File: src/rtl/axilite_slave_regport.sv
// axilite_slave_regport
// AXI4-Lite responder that turns one AXI transaction at a time into a
// level request / ack access on a simple register port feeding a register file.
// Writes win over reads. Addresses at or above REG_SPACE_BYTES are answered
// with SLVERR and never reach the register port.
// Build option: define AXILITE_SLV_TIMEOUT_EN to abandon an access that sees no
// reg_ack within TIMEOUT_CYC cycles; it is then answered with SLVERR, rdata 0.

module axilite_slave_regport #(
  parameter int unsigned ADDR_W          = 32,
  parameter int unsigned DATA_W          = 32,
  parameter int unsigned REG_SPACE_BYTES = 'h100,
  parameter int unsigned TIMEOUT_CYC     = 16
) (
  input  logic                aclk,
  input  logic                areset,
  // write address channel
  input  logic [ADDR_W-1:0]   s_axi_awaddr,
  input  logic                s_axi_awvalid,
  output logic                s_axi_awready,
  // write data channel
  input  logic [DATA_W-1:0]   s_axi_wdata,
  input  logic [DATA_W/8-1:0] s_axi_wstrb,
  input  logic                s_axi_wvalid,
  output logic                s_axi_wready,
  // write response channel
  output logic [1:0]          s_axi_bresp,
  output logic                s_axi_bvalid,
  input  logic                s_axi_bready,
  // read address channel
  input  logic [ADDR_W-1:0]   s_axi_araddr,
  input  logic                s_axi_arvalid,
  output logic                s_axi_arready,
  // read data channel
  output logic [DATA_W-1:0]   s_axi_rdata,
  output logic [1:0]          s_axi_rresp,
  output logic                s_axi_rvalid,
  input  logic                s_axi_rready,
  // register port
  output logic                reg_wr_en,
  output logic                reg_rd_en,
  output logic [ADDR_W-1:0]   reg_addr,
  output logic [DATA_W-1:0]   reg_wdata,
  output logic [DATA_W/8-1:0] reg_wstrb,
  input  logic                reg_ack,
  input  logic [DATA_W-1:0]   reg_rdata,
  input  logic                reg_err
);

  localparam int unsigned       STRB_W     = DATA_W / 8;
  localparam logic [ADDR_W-1:0] ALIGN_MASK = ~ADDR_W'(STRB_W - 1);
  localparam logic [ADDR_W-1:0] SPACE_END  = ADDR_W'(REG_SPACE_BYTES);
  localparam logic [1:0]        RESP_OKAY   = 2'b00;
  localparam logic [1:0]        RESP_SLVERR = 2'b10;

  typedef enum logic [2:0] {
    IDLE,
    WR_ACC,
    WR_RSP,
    RD_ACC,
    RD_RSP
  } state_t;

  state_t state;
  logic   accept_en;   // high only while IDLE and out of reset: gates all readies
  logic   aw_held;     // write address captured, waiting for write data
  logic   w_held;      // write data captured, waiting for write address
  logic   aw_oor;      // captured write address lies outside the register space

  logic aw_take;
  logic w_take;
  logic ar_take;
  logic aw_have;
  logic w_have;
  logic wr_go;
  logic wr_oor;
  logic ar_oor;
  logic acc_timeout;

  // NOTE: handshake qualifiers are plain continuous assigns -- every path is
  // driven in every cycle, so no storage (latch) can be inferred for them.
  assign s_axi_awready = accept_en && !aw_held;
  assign s_axi_wready  = accept_en && !w_held;
  assign s_axi_arready = accept_en && !aw_held && !w_held &&
                         !s_axi_awvalid && !s_axi_wvalid;

  assign aw_take = s_axi_awvalid && s_axi_awready;
  assign w_take  = s_axi_wvalid  && s_axi_wready;
  assign ar_take = s_axi_arvalid && s_axi_arready;

  // A half is "had" once held from an earlier cycle or taken this cycle, so a
  // write completing its last half launches the access on that same edge.
  assign aw_have = aw_held || aw_take;
  assign w_have  = w_held  || w_take;
  assign wr_go   = aw_have && w_have;
  assign wr_oor  = aw_take ? (s_axi_awaddr >= SPACE_END) : aw_oor;
  assign ar_oor  = s_axi_araddr >= SPACE_END;

`ifdef AXILITE_SLV_TIMEOUT_EN
  localparam int unsigned CNT_W = $clog2(TIMEOUT_CYC + 1);
  logic [CNT_W-1:0] to_cnt;

  // Last unacknowledged cycle of an access: the access is abandoned on this edge.
  assign acc_timeout = (to_cnt == CNT_W'(TIMEOUT_CYC - 1)) && !reg_ack;

  // Count access cycles without reg_ack; cleared whenever no access is open.
  always_ff @(posedge aclk) begin
    if (areset || (state != WR_ACC && state != RD_ACC)) begin
      to_cnt <= '0;
    end else if (!reg_ack) begin
      to_cnt <= to_cnt + CNT_W'(1);
    end
  end
`else
  logic unused_timeout_cyc;

  // Without the timeout an access waits for reg_ack indefinitely.
  assign acc_timeout        = 1'b0;
  assign unused_timeout_cyc = ^TIMEOUT_CYC;
`endif

  // Transaction FSM with all channel and register-port outputs registered.
  // NOTE: sequential state uses non-blocking assignments only, so every
  // right-hand side sees the values from before this clock edge.
  always_ff @(posedge aclk) begin
    if (areset) begin
      state        <= IDLE;
      accept_en    <= 1'b0;
      aw_held      <= 1'b0;
      w_held       <= 1'b0;
      aw_oor       <= 1'b0;
      s_axi_bvalid <= 1'b0;
      s_axi_bresp  <= RESP_OKAY;
      s_axi_rvalid <= 1'b0;
      s_axi_rresp  <= RESP_OKAY;
      s_axi_rdata  <= '0;
      reg_wr_en    <= 1'b0;
      reg_rd_en    <= 1'b0;
      reg_addr     <= '0;
      reg_wdata    <= '0;
      reg_wstrb    <= '0;
    end else begin
      case (state)
        IDLE: begin
          accept_en <= 1'b1;
          if (aw_take) begin
            reg_addr <= s_axi_awaddr & ALIGN_MASK;
            aw_oor   <= s_axi_awaddr >= SPACE_END;
          end
          if (w_take) begin
            reg_wdata <= s_axi_wdata;
            reg_wstrb <= s_axi_wstrb;
          end
          if (wr_go) begin
            aw_held   <= 1'b0;
            w_held    <= 1'b0;
            accept_en <= 1'b0;
            if (wr_oor) begin
              state        <= WR_RSP;
              s_axi_bresp  <= RESP_SLVERR;
              s_axi_bvalid <= 1'b1;
            end else begin
              state     <= WR_ACC;
              reg_wr_en <= 1'b1;
            end
          end else begin
            aw_held <= aw_have;
            w_held  <= w_have;
            // ar_take is never true while any write half is pending or offered.
            if (ar_take) begin
              reg_addr  <= s_axi_araddr & ALIGN_MASK;
              accept_en <= 1'b0;
              if (ar_oor) begin
                state        <= RD_RSP;
                s_axi_rresp  <= RESP_SLVERR;
                s_axi_rdata  <= '0;
                s_axi_rvalid <= 1'b1;
              end else begin
                state     <= RD_ACC;
                reg_rd_en <= 1'b1;
              end
            end
          end
        end

        WR_ACC: begin
          if (reg_ack) begin
            reg_wr_en    <= 1'b0;
            s_axi_bresp  <= reg_err ? RESP_SLVERR : RESP_OKAY;
            s_axi_bvalid <= 1'b1;
            state        <= WR_RSP;
          end else if (acc_timeout) begin
            reg_wr_en    <= 1'b0;
            s_axi_bresp  <= RESP_SLVERR;
            s_axi_bvalid <= 1'b1;
            state        <= WR_RSP;
          end
        end

        WR_RSP: begin
          if (s_axi_bready) begin
            s_axi_bvalid <= 1'b0;
            accept_en    <= 1'b1;
            state        <= IDLE;
          end
        end

        RD_ACC: begin
          if (reg_ack) begin
            reg_rd_en    <= 1'b0;
            s_axi_rdata  <= reg_rdata;
            s_axi_rresp  <= reg_err ? RESP_SLVERR : RESP_OKAY;
            s_axi_rvalid <= 1'b1;
            state        <= RD_RSP;
          end else if (acc_timeout) begin
            reg_rd_en    <= 1'b0;
            s_axi_rdata  <= '0;
            s_axi_rresp  <= RESP_SLVERR;
            s_axi_rvalid <= 1'b1;
            state        <= RD_RSP;
          end
        end

        RD_RSP: begin
          if (s_axi_rready) begin
            s_axi_rvalid <= 1'b0;
            accept_en    <= 1'b1;
            state        <= IDLE;
          end
        end

        default: begin
          state     <= IDLE;
          accept_en <= 1'b0;
        end
      endcase
    end
  end

endmodule

File: config.mk
export PLATFORM = ihp-sg13g2
export DESIGN_NAME = axilite_slave_regport
export DESIGN_NICKNAME = d
export VERILOG_FILES = /design/src/rtl/axilite_slave_regport.sv
export SDC_FILE = /design/constraint.sdc
export NUM_CORES = 1
export LEC_CHECK = 0
export BUFFER_PORTS_ARGS = -buffer_cell sg13g2_buf_2
export CAP_MARGIN = 40
export CELL_PAD_IN_SITES_DETAIL_PLACEMENT = 1
export CELL_PAD_IN_SITES_GLOBAL_PLACEMENT = 1
export CORE_ASPECT_RATIO = 1.75
export CORE_MARGIN = 24
export CORE_UTILIZATION = 42
export CTS_BUF_LIST = sg13g2_buf_8 sg13g2_buf_16
export DETAILED_ROUTE_END_ITERATION = 10
export GPL_TIMING_DRIVEN = 0
export PLACE_DENSITY_LB_ADDON = 0.1
export SETUP_SLACK_MARGIN = 0.3
export SLEW_MARGIN = 10
export SYNTH_ARGS = -nofsm -noshare
export SYNTH_HDL_FRONTEND = slang
export SYNTH_SLANG_ARGS = --single-unit
File: constraint.sdc
create_clock -name aclk -period 3.2 [get_ports aclk]
set_input_delay 0.16 -clock aclk [delete_from_list [all_inputs] [get_ports aclk]]
set_output_delay 0.16 -clock aclk [all_outputs]
set_load 0.01 [all_outputs]
==> results of run 1 <==
-- cell families (layout without fill, tap and decap cells) --
group                  after synthesis  count (layout)  share of synthesized area, %
and+or+nand+nor                    279             279                          23.3
DFF                                113             113                          52.4
AOI/OAI and AO/OA                   91              91                          9.84
muxes                               34              34                          5.93
other                                2             115                         0.137
buffers and inverters               97             487                          8.38
-- worst paths after layout --
path	start	end	slack, ns	cells past startpoint
min	s_axi_araddr[6]	reg_addr[6]	0.04	3
max reg2reg	state[0]	reg_wdata[31]	1.45	10
max	state[0]	reg_wdata[31]	1.45	10
min reg2reg	reg_addr[0]	reg_addr[0]	0.28	1
-- per-layer routing --
metal | GRT usage [%] | part of all wire (%) | wire, um | vias to the layer above
Metal5 | 0 | 0.014 | 5 | -
Metal4 | 0.563 | 3.2 | 1150 | 2
Metal3 | 15.7 | 42 | 14800 | 119
Metal2 | 29.4 | 55 | 19700 | 2944
Metal1 | - | - | - | 3094
-- cells in the final DEF, fill, tap and decap left out, types with 29 or more instances in the layout --
cell,count
nor2_1,43
a21oi_1,45
buf_8,36
nand2_1,82
nor3_1,67
mux2_1,29
dfrbpq_1,113
buf_2,259
buf_1,71
tiehi,113
dlygate4sd3_1,37
a221oi_1,35
inv_1,56
nor2b_1,36
-- flip-flops by register name, summed over array words and instances (netlist names), 3 cells and up --
signal       count
s_axi_rdata     32
reg_addr        32
reg_wstrb        4
reg_wdata       32
state            3
-- worst max-delay path: stages (launching register included) --
cell and delay [ns]:
dfrbpq_1 0.17, buf_4 0.07, buf_1 0.15, nor3_2 0.22, and3_1 0.17, buf_4 0.09, buf_1 0.18, buf_4 0.16
buf_1 0.17, nand2_1 0.10, a21oi_1 0.12
-- cell type report --
type	count	area, um^2	area share (%)
clock inverters	15	81.6	0.507
multi-input cells	404	4130	25.6
repair buffers	326	3140	19.5
clock buffers	49	1500	9.33
plain buffers	56	662	4.11
tie cells	115	835	5.18
inverters	41	223	1.38
flip-flops and latches	113	5540	34.4
-- synth_stat cells, drive strengths merged (2+ instances only) --
master    n
nor4     11
nand2    82
a221oi   35
buf      56
and2      5
or4       2
nand2b    4
and4      3
a21o      3
a21oi    47
nor2b    38
mux2     34
o21ai     5
nor2     46
inv      41
or2       2
nand4     7
dfrbpq  113
nor3     68
nand3     6
nand3b    3
-- through the flow --
stage                     setup slack (ns)  utilization, %  hold WS, ns  total power, mW  std cells
after CTS                             1.50            66.0       0.0209             5.22       1119
after global routing                  1.30            66.0       0.0358             5.41       1119
after global placement                1.73            55.7        0.265             3.02        973
after detailed placement              1.44            57.1        0.267             3.10       1018
after floorplan                       2.08               -        0.247             2.70        729
final                                 1.45            66.0       0.0378             5.23       1119
-- report_power, final --
group | total, mW | internal [mW] | switching (mW)
registers | 2.22 | 2.16 | 0.0612
clock network | 2.09 | 1.49 | 0.600
logic | 0.915 | 0.400 | 0.515
total | 5.23 | 4.05 | 1.18
-- timing repair --
| item | CTS | global route |
|---|---|---|
| endpoints found under the setup margin | 0 | 0 |
| hold buffers | 37 | 0 |
| endpoints found under the hold margin | 37 | 0 |
==> impl_results.md, run 1 <==
- Status: finished with violations
- Failing checks: max-fanout violations
- Setup bufs post-CTS: 0
- Cts repair resizes: 0
- Worst Skew: 0.00994 ns
- Placed cell area: 13900 um^2
- Gate Count Post-Synth: 616
- TritonCTS Buffers: 49
- Setup crit start kind: register
- Total Wirelength: 35700 um
- DRT Pass-1 Iters: 4
- Area contributors post-synth: dfrbpq_1 (52%), nor3_1 (5.8%), nand2_1 (5.6%)
- Starting density of the core: 43.3%
- Overflow left after global routing: 0
- Slew HR: 89.5%
- Vias in the first global route: 6646
- Clock Latency Late Sink: 0.37 ns
- Overall routing resource usage: 11.0%
- Die width: 168 um
- Top fanout value on the critical path: 8
- Max Cap Viol: 0
- Finish-stage setup viols: 0
- Ports: 252
- Initial antenna violation count: 0
- #FFs+latches synth: 113
- HP Class: in -> reg
- Worst-margin pin slew: 0.263 ns
- Syn_area_per_cell: 17.1 um^2
- Antenna violation net count after detailed routing: 0
- Setup TNS: 0 ns
- Detailed Place HPWL: 27200 um
- Layout Nets: 1247
- Mapped Area: 10600 um^2
- DR iter-0 viols: 325
- Arrival @ worst endpoint: 1.97 ns
- Clock sink count: 113
- Drt wl/cell: 31.9 um
- Final Hold Viols: 0
- Leak Pwr: 518 nW
- Share of cells above drive strength 1: 30.6%
- Max clock buf depth: 3
- Ys flop type: dfrbpq_1
- Vias/cell: 5.50
- Core Region: 24400 um^2
- CP Class: reg -> reg
- Yosys top cell by area: dfrbpq_1
- CTS clock-pin slew for the worst setup and hold paths: 0.03 ns
- Sequential area share after synthesis: 52.4%
- Fill count: 1633
- Design Area, Final: 16100 um^2
- Worst path required time: 3.42 ns
- Synth top area share: 52.4%
- Die area: 43300 um^2
- H-tree depth: 5
- Fmax: 571 MHz
- Tap cell count: 0
- VDD IR max: 10300 uV
- Root Buffer: buf_8
- TritonCTS clock tree: built
- Vias: 6159
- RSZ-0062 raised after global routing: no
- Fin crit share: 54.7%
- First-pass GRT wire length: 52300 um
- Crit end category: register
- Pin count of the biggest net entering global routing: 17
- PortBufs: 244
- Rows: 54
- Netlist cell types: 37
- Yosys warning count: 1
- Tmin final: 1.75 ns
- Area growth, synth to finish: 52.5%
- Final Max Tran Viols: 0
- Power Density: 324 nW/um^2
- Routability Congestion: 0.615
- Die height: 258 um
- Max-fanout violation count: 1
- # diodes: 0
- Residual DRC: 0
(Power assumes the default switching activity.)
==> run 2: changes to the inputs <==
--- a/config.mk
+++ b/config.mk
@@ -11,7 +11,7 @@
 export CELL_PAD_IN_SITES_GLOBAL_PLACEMENT = 1
 export CORE_ASPECT_RATIO = 1.75
 export CORE_MARGIN = 24
-export CORE_UTILIZATION = 42
+export CORE_UTILIZATION = 35
 export CTS_BUF_LIST = sg13g2_buf_8 sg13g2_buf_16
 export DETAILED_ROUTE_END_ITERATION = 10
 export GPL_TIMING_DRIVEN = 0
==> constraint.sdc (replaced) <==
create_clock -name aclk -period 1.6 [get_ports aclk]
set_input_delay 0.08 -clock aclk [delete_from_list [all_inputs] [get_ports aclk]]
set_output_delay 0.08 -clock aclk [all_outputs]
set_load 0.01 [all_outputs]
==> impl_results.md, run 2 (synthesis gave the netlist of run 1 again) <==
- DRT Pass-1 Iters: 4
- Ports: 252
- Setup ws final: 0.284 ns
- Die area: 49800 um^2
- Routability Congestion: 0.576
- Power Density: 595 nW/um^2
- Hold slack: 0.0168 ns
- Most frequent cells in the layout: buf_2 (266), dlygate4sd3_1 (128), tiehi (113)
- Final std cells w/o fill: 1249
- Share of cells above drive strength 1: 32.2%
- Starting density of the core: 35.5%
- # diodes: 0
- Worst path required time: 1.83 ns
- VDD IR max: 19000 uV
- DR iter-0 viols: 347
- Top fanout value on the critical path: 8
- Crit end category: register
- CP Class: reg -> reg
- Clock sink count: 113
- Commonest non-fill, non-tap cell in the layout: buf_2
- Initial antenna violation count: 0
- Status: finished with violations
- Total Wirelength: 37900 um
- Setup crit start kind: register
- Failing checks: max-fanout violations
- Vias in the first global route: 6975
- Fmax: 760 MHz
- Placed cell area: 13900 um^2
- Die height: 278 um
- RSZ-0062 raised after global routing: yes
- Max Cap Viol: 0
- Design Area, Final: 18600 um^2
- Die width: 179 um
- Pre-CTS setup slack: -0.102 ns
- Finish-stage setup viols: 0
- Vias: 6627
- Detailed Place HPWL: 25800 um
- Max-fanout violation count: 1
- Final Hold Viols: 0
- TritonCTS Buffers: 49
- Tmin final: 1.32 ns
- Vias/cell: 5.31
- Worst Skew: 0.0113 ns
- Worst-margin pin slew: 0.273 ns
- CTS clock-pin slew for the worst setup and hold paths: 0.03 ns
- Antenna violation net count after detailed routing: 0
- Clock Latency Late Sink: 0.37 ns
- PortBufs: 244
- Tap cell count: 0
- Overflow left after global routing: 0
- Layout Nets: 1377
- Max clock buf depth: 3
- H-tree depth: 5
- Drt wl/cell: 30.3 um
- HP Class: in -> reg
- Leak Pwr: 742 nW
- Fin crit share: 82.3%
- Root Buffer: buf_8
- Largest registers: reg_addr: 32 flops, reg_wdata: 32 flops, s_axi_rdata: 32 flops
- Slew HR: 89.1%
- Final Max Tran Viols: 0
- Cells after DPL: 1018
- TritonCTS clock tree: built
- Residual DRC: 0
- Area growth, synth to finish: 76.1%
- Rows: 60
- Pin count of the biggest net entering global routing: 17
- First-pass GRT wire length: 53400 um
- Arrival @ worst endpoint: 1.55 ns
- Overall routing resource usage: 9.69%
- Core Region: 29700 um^2
[run 2: changes by cell type in the layout (fill, tap and decap cells not counted), moves of 7 or more]
| cell | delta |
|---|---|
| a21oi_1 | -7 |
| a21oi_2 | +7 |
| buf_1 | +7 |
| buf_16 | +7 |
| buf_2 | +7 |
| buf_8 | +18 |
| dlygate4sd3_1 | +91 |
| nand2_1 | -7 |
| nand2_2 | +7 |
| nor3_1 | -7 |
| nor3_2 | +7 |
[run 2: worst paths after layout]
path               startpoint           end  slack, ns  cells after the start
max reg2reg           aw_held  reg_addr[29]       0.28                      7
min reg2reg       reg_addr[1]   reg_addr[1]       0.28                      1
min          s_axi_awaddr[25]  reg_addr[25]       0.02                      3
max                   aw_held  reg_addr[29]       0.28                      7
[run 2: per-layer routing]
| layer | GRT usage [%] | routed length [um] | up-vias |
|---|---|---|---|
| Metal1 | - | - | 3349 |
| Metal2 | 24.9 | 21200 | 3144 |
| Metal3 | 14.5 | 15900 | 134 |
| Metal4 | 0.394 | 864 | 0 |
| Metal5 | 0 | 0 | - |
[run 2: metrics by stage]
| step | total power, mW | setup TNS, ns | util [%] |
|---|---|---|---|
| detailed placement | 6.19 | -1.74 | 46.8 |
| CTS | 10.7 | 0 | 59.9 |
| floorplan | 5.40 | 0 | - |
| global placement | 6.09 | 0 | 45.8 |
| global route | 11.5 | 0 | 62.6 |
| finish | 11.1 | 0 | 62.6 |
[run 2: area by class of cell]
class                           count  area, um^2
Fill cell                        1904       11100
Sequential cell                   113        5540
Timing Repair Buffer              456        5360
Multi-Input combinational cell    404        4260
Clock buffer                       49        1500
Tie cell                          115         835
Buffer                             56         791
Inverter                           41         223
Clock inverter                     15        81.6
[run 2: timing repair]
item	CTS	global route
setup endpoints to repair	92	88
hold endpoints to repair	100	1
setup buffers	13	26
resized for setup	38	74
pin swaps	5	17
hold buffers	127	1
[run 2: where the power goes]
group | internal [mW] | total [mW] | switching (mW)
Sequential | 4.32 | 4.43 | 0.117
Clock | 2.99 | 4.20 | 1.21
Combinational | 1.25 | 2.44 | 1.19
Total | 8.55 | 11.1 | 2.52
[run 2: worst max-delay path: stages (launching register included)]
cell	delay (ns)
dfrbpq_2	0.19
nor2_2	0.09
and4_1	0.17
buf_2	0.10
buf_1	0.15
buf_1	0.22
a221oi_1	0.16
nor3_1	0.12
==> run 3: changes to the inputs <==
--- a/config.mk
+++ b/config.mk
@@ -11,7 +11,7 @@
 export CELL_PAD_IN_SITES_GLOBAL_PLACEMENT = 1
 export CORE_ASPECT_RATIO = 1.75
 export CORE_MARGIN = 24
-export CORE_UTILIZATION = 35
+export CORE_UTILIZATION = 39
 export CTS_BUF_LIST = sg13g2_buf_8 sg13g2_buf_16
 export DETAILED_ROUTE_END_ITERATION = 10
 export GPL_TIMING_DRIVEN = 0
==> constraint.sdc (replaced) <==
create_clock -name aclk -period 1.35 [get_ports aclk]
set_input_delay 0.0675 -clock aclk [delete_from_list [all_inputs] [get_ports aclk]]
set_output_delay 0.0675 -clock aclk [all_outputs]
set_load 0.01 [all_outputs]
==> impl_results.md, run 3 (synthesis gave the netlist of run 1 again) <==
- Status: finished with violations
- Failing checks: max-fanout violations, negative setup slack
- Overflow left after global routing: 0
- Combinational Power Share: 28.3%
- Multi-input gate area: 4760 um^2
- DRT Pass-1 Iters: 4
- Root Buffer: buf_8
- Pre-CTS setup slack: -0.307 ns
- Tap cell count: 0
- Fmax: 707 MHz
- Crit end category: register
- Worst path required time: 1.60 ns
- H-tree depth: 5
- Share of cells above drive strength 1: 42.4%
- VDD IR max: 9960 uV
- Top fanout value on the critical path: 8
- Total Wirelength: 53300 um
- Reg2reg setup slack: -0.06 ns
- Vias/cell: 6.24
- CTS clock-pin slew for the worst setup and hold paths: 0.03 ns
- Area growth, synth to finish: 91.7%
- PortBufs: 244
- Arrival @ worst endpoint: 1.66 ns
- # diodes: 0
- Vias: 7970
- Sequential share of power: 36.1%
- Routability Congestion: 0.562
- Slew HR: 85.9%
- FF+latch area: 5540 um^2
- Most frequent cells in the layout: buf_2 (268), dlygate4sd3_1 (130), tiehi (113)
- Initial antenna violation count: 0
- Antenna violation net count after detailed routing: 0
- Hold slack: 0.0782 ns
- HP Class: in -> reg
- Die area: 45800 um^2
- Pin count of the biggest net entering global routing: 17
- Switching share of power: 26.2%
- Max Cap Viol: 0
- Clock share of power: 35.5%
- Sw power: 3.87 mW
- Clock Latency Late Sink: 0.38 ns
- Overall routing resource usage: 12.1%
- Vias in the first global route: 7378
- Worst-margin pin slew: 0.352 ns
- Final Util: 76.9%
- Setup TNS: -0.565 ns
- Routed Metal4 length: 3890 um
- FF-to-FF Start: aw_held
- Detailed Place HPWL: 25300 um
- Tmin final: 1.41 ns
- Worst hold stages: 3
- TritonCTS Buffers: 49
- RR Endpoint: reg_addr[8]
- Layout Nets: 1405
- Clock sink count: 113
- Rows: 56
- Final Hold Viols: 0
- Metal2 wire length: 28800 um
- Starting density of the core: 40.1%
- Finish-stage setup viols: 35
- Largest registers: reg_addr: 32 flops, reg_wdata: 32 flops, s_axi_rdata: 32 flops
- Ports: 252
- Commonest non-fill, non-tap cell in the layout: buf_2
- Power Density: 729 nW/um^2
- Max clock buf depth: 3
- Fill count: 1547
- Drt wl/cell: 41.7 um
- Hold EP: w_held
- Core Region: 26300 um^2
- Setup crit start kind: register
- Setup ws final: -0.0641 ns
- DR iter-0 viols: 833
- First-pass GRT wire length: 60400 um
- Internal: 10.9 mW
- Max-fanout violation count: 1
- HP Start: s_axi_awvalid
- TritonCTS clock tree: built
- Die height: 266 um
- Metal3 WL: 20600 um
- Highest routed layer: Metal5
- Residual DRC: 0
- Die width: 172 um
- RSZ-0062 raised after global routing: yes
- Reg2Reg Depth: 9
- Leak Pwr: 440 nW
- Fin crit share: 105%
- Worst Skew: 0.0140 ns
- Final Max Tran Viols: 0
- CP Class: reg -> reg
run 3: cell count changes in the layout (fill, tap and decap cells not counted), moves of 4 or more:
cell	change
buf_4	-4
a21oi_1	-31
buf_16	+20
nor3_1	-17
nand2_1	-54
nand2_2	+54
nor3_2	+17
a21oi_2	+31
nor2_2	+6
buf_8	+11
nor2_1	-6
run 3: how the worst max path moves through the flow:
stage	end	from
final	reg_addr[8]	aw_held
after global routing	state[1]	state[0]
after CTS	reg_wdata[1]	state[0]
after detailed placement	s_axi_rdata[12]	s_axi_araddr[30]
after global placement	s_axi_rdata[1]	s_axi_araddr[30]
after floorplan	s_axi_rvalid	state[1]
run 3: critical path, stage by stage (launching register included):
cell and delay, ns:
dfrbpq_2 0.21, nor2_2 0.13, and4_1 0.21, buf_8 0.10, o21ai_1 0.07, buf_4 0.12, buf_8 0.09, buf_16 0.08
a221oi_1 0.16, nor3_2 0.12
run 3: final cells by class:
cell class	count	share of cell area, %
tie cells	115	4.12
clock inverters	15	0.403
flip-flops and latches	113	27.4
multi-input cells	404	23.5
clock buffers	49	7.43
repair buffers	484	31.0
plain buffers	56	4.97
inverters	41	1.13
run 3: power by group through the flow:
stage / Combinational [mW] / Sequential [mW] / Clock [mW]
3_5_place_dp: 2.04 / 5.28 / 0
5_1_grt: 4.37 / 5.35 / 5.41
4_1_cts: 2.84 / 5.25 / 5.01
3_3_place_gp: 1.94 / 5.26 / 0
2_1_floorplan: 1.07 / 5.34 / 0
6_report: 4.18 / 5.33 / 5.25
run 3: through the flow:
stage / std cells / total power, mW / area, um^2
final: 1277 / 14.8 / 20200
after CTS: 1237 / 13.1 / 18500
after global routing: 1277 / 15.1 / 20200
after detailed placement: 1018 / 7.32 / 13900
after floorplan: 729 / 6.41 / 11400
after global placement: 973 / 7.20 / 13600
run 3: per-layer routing:
layer | GRT usage [%] | vias up
Metal5 | 0 | -
Metal4 | 0.752 | 4
Metal3 | 16.9 | 438
Metal2 | 32.3 | 4111
Metal1 | - | 3417
run 3: what timing repair did:
action | in CTS | in global routing
hold buffers | 130 | 0
resized for setup | 106 | 195
setup buffers | 25 | 40
endpoints found under the hold margin | 101 | 0
cloned | 0 | 0
setup endpoints to repair | 112 | 115
pin swaps | 24 | 70
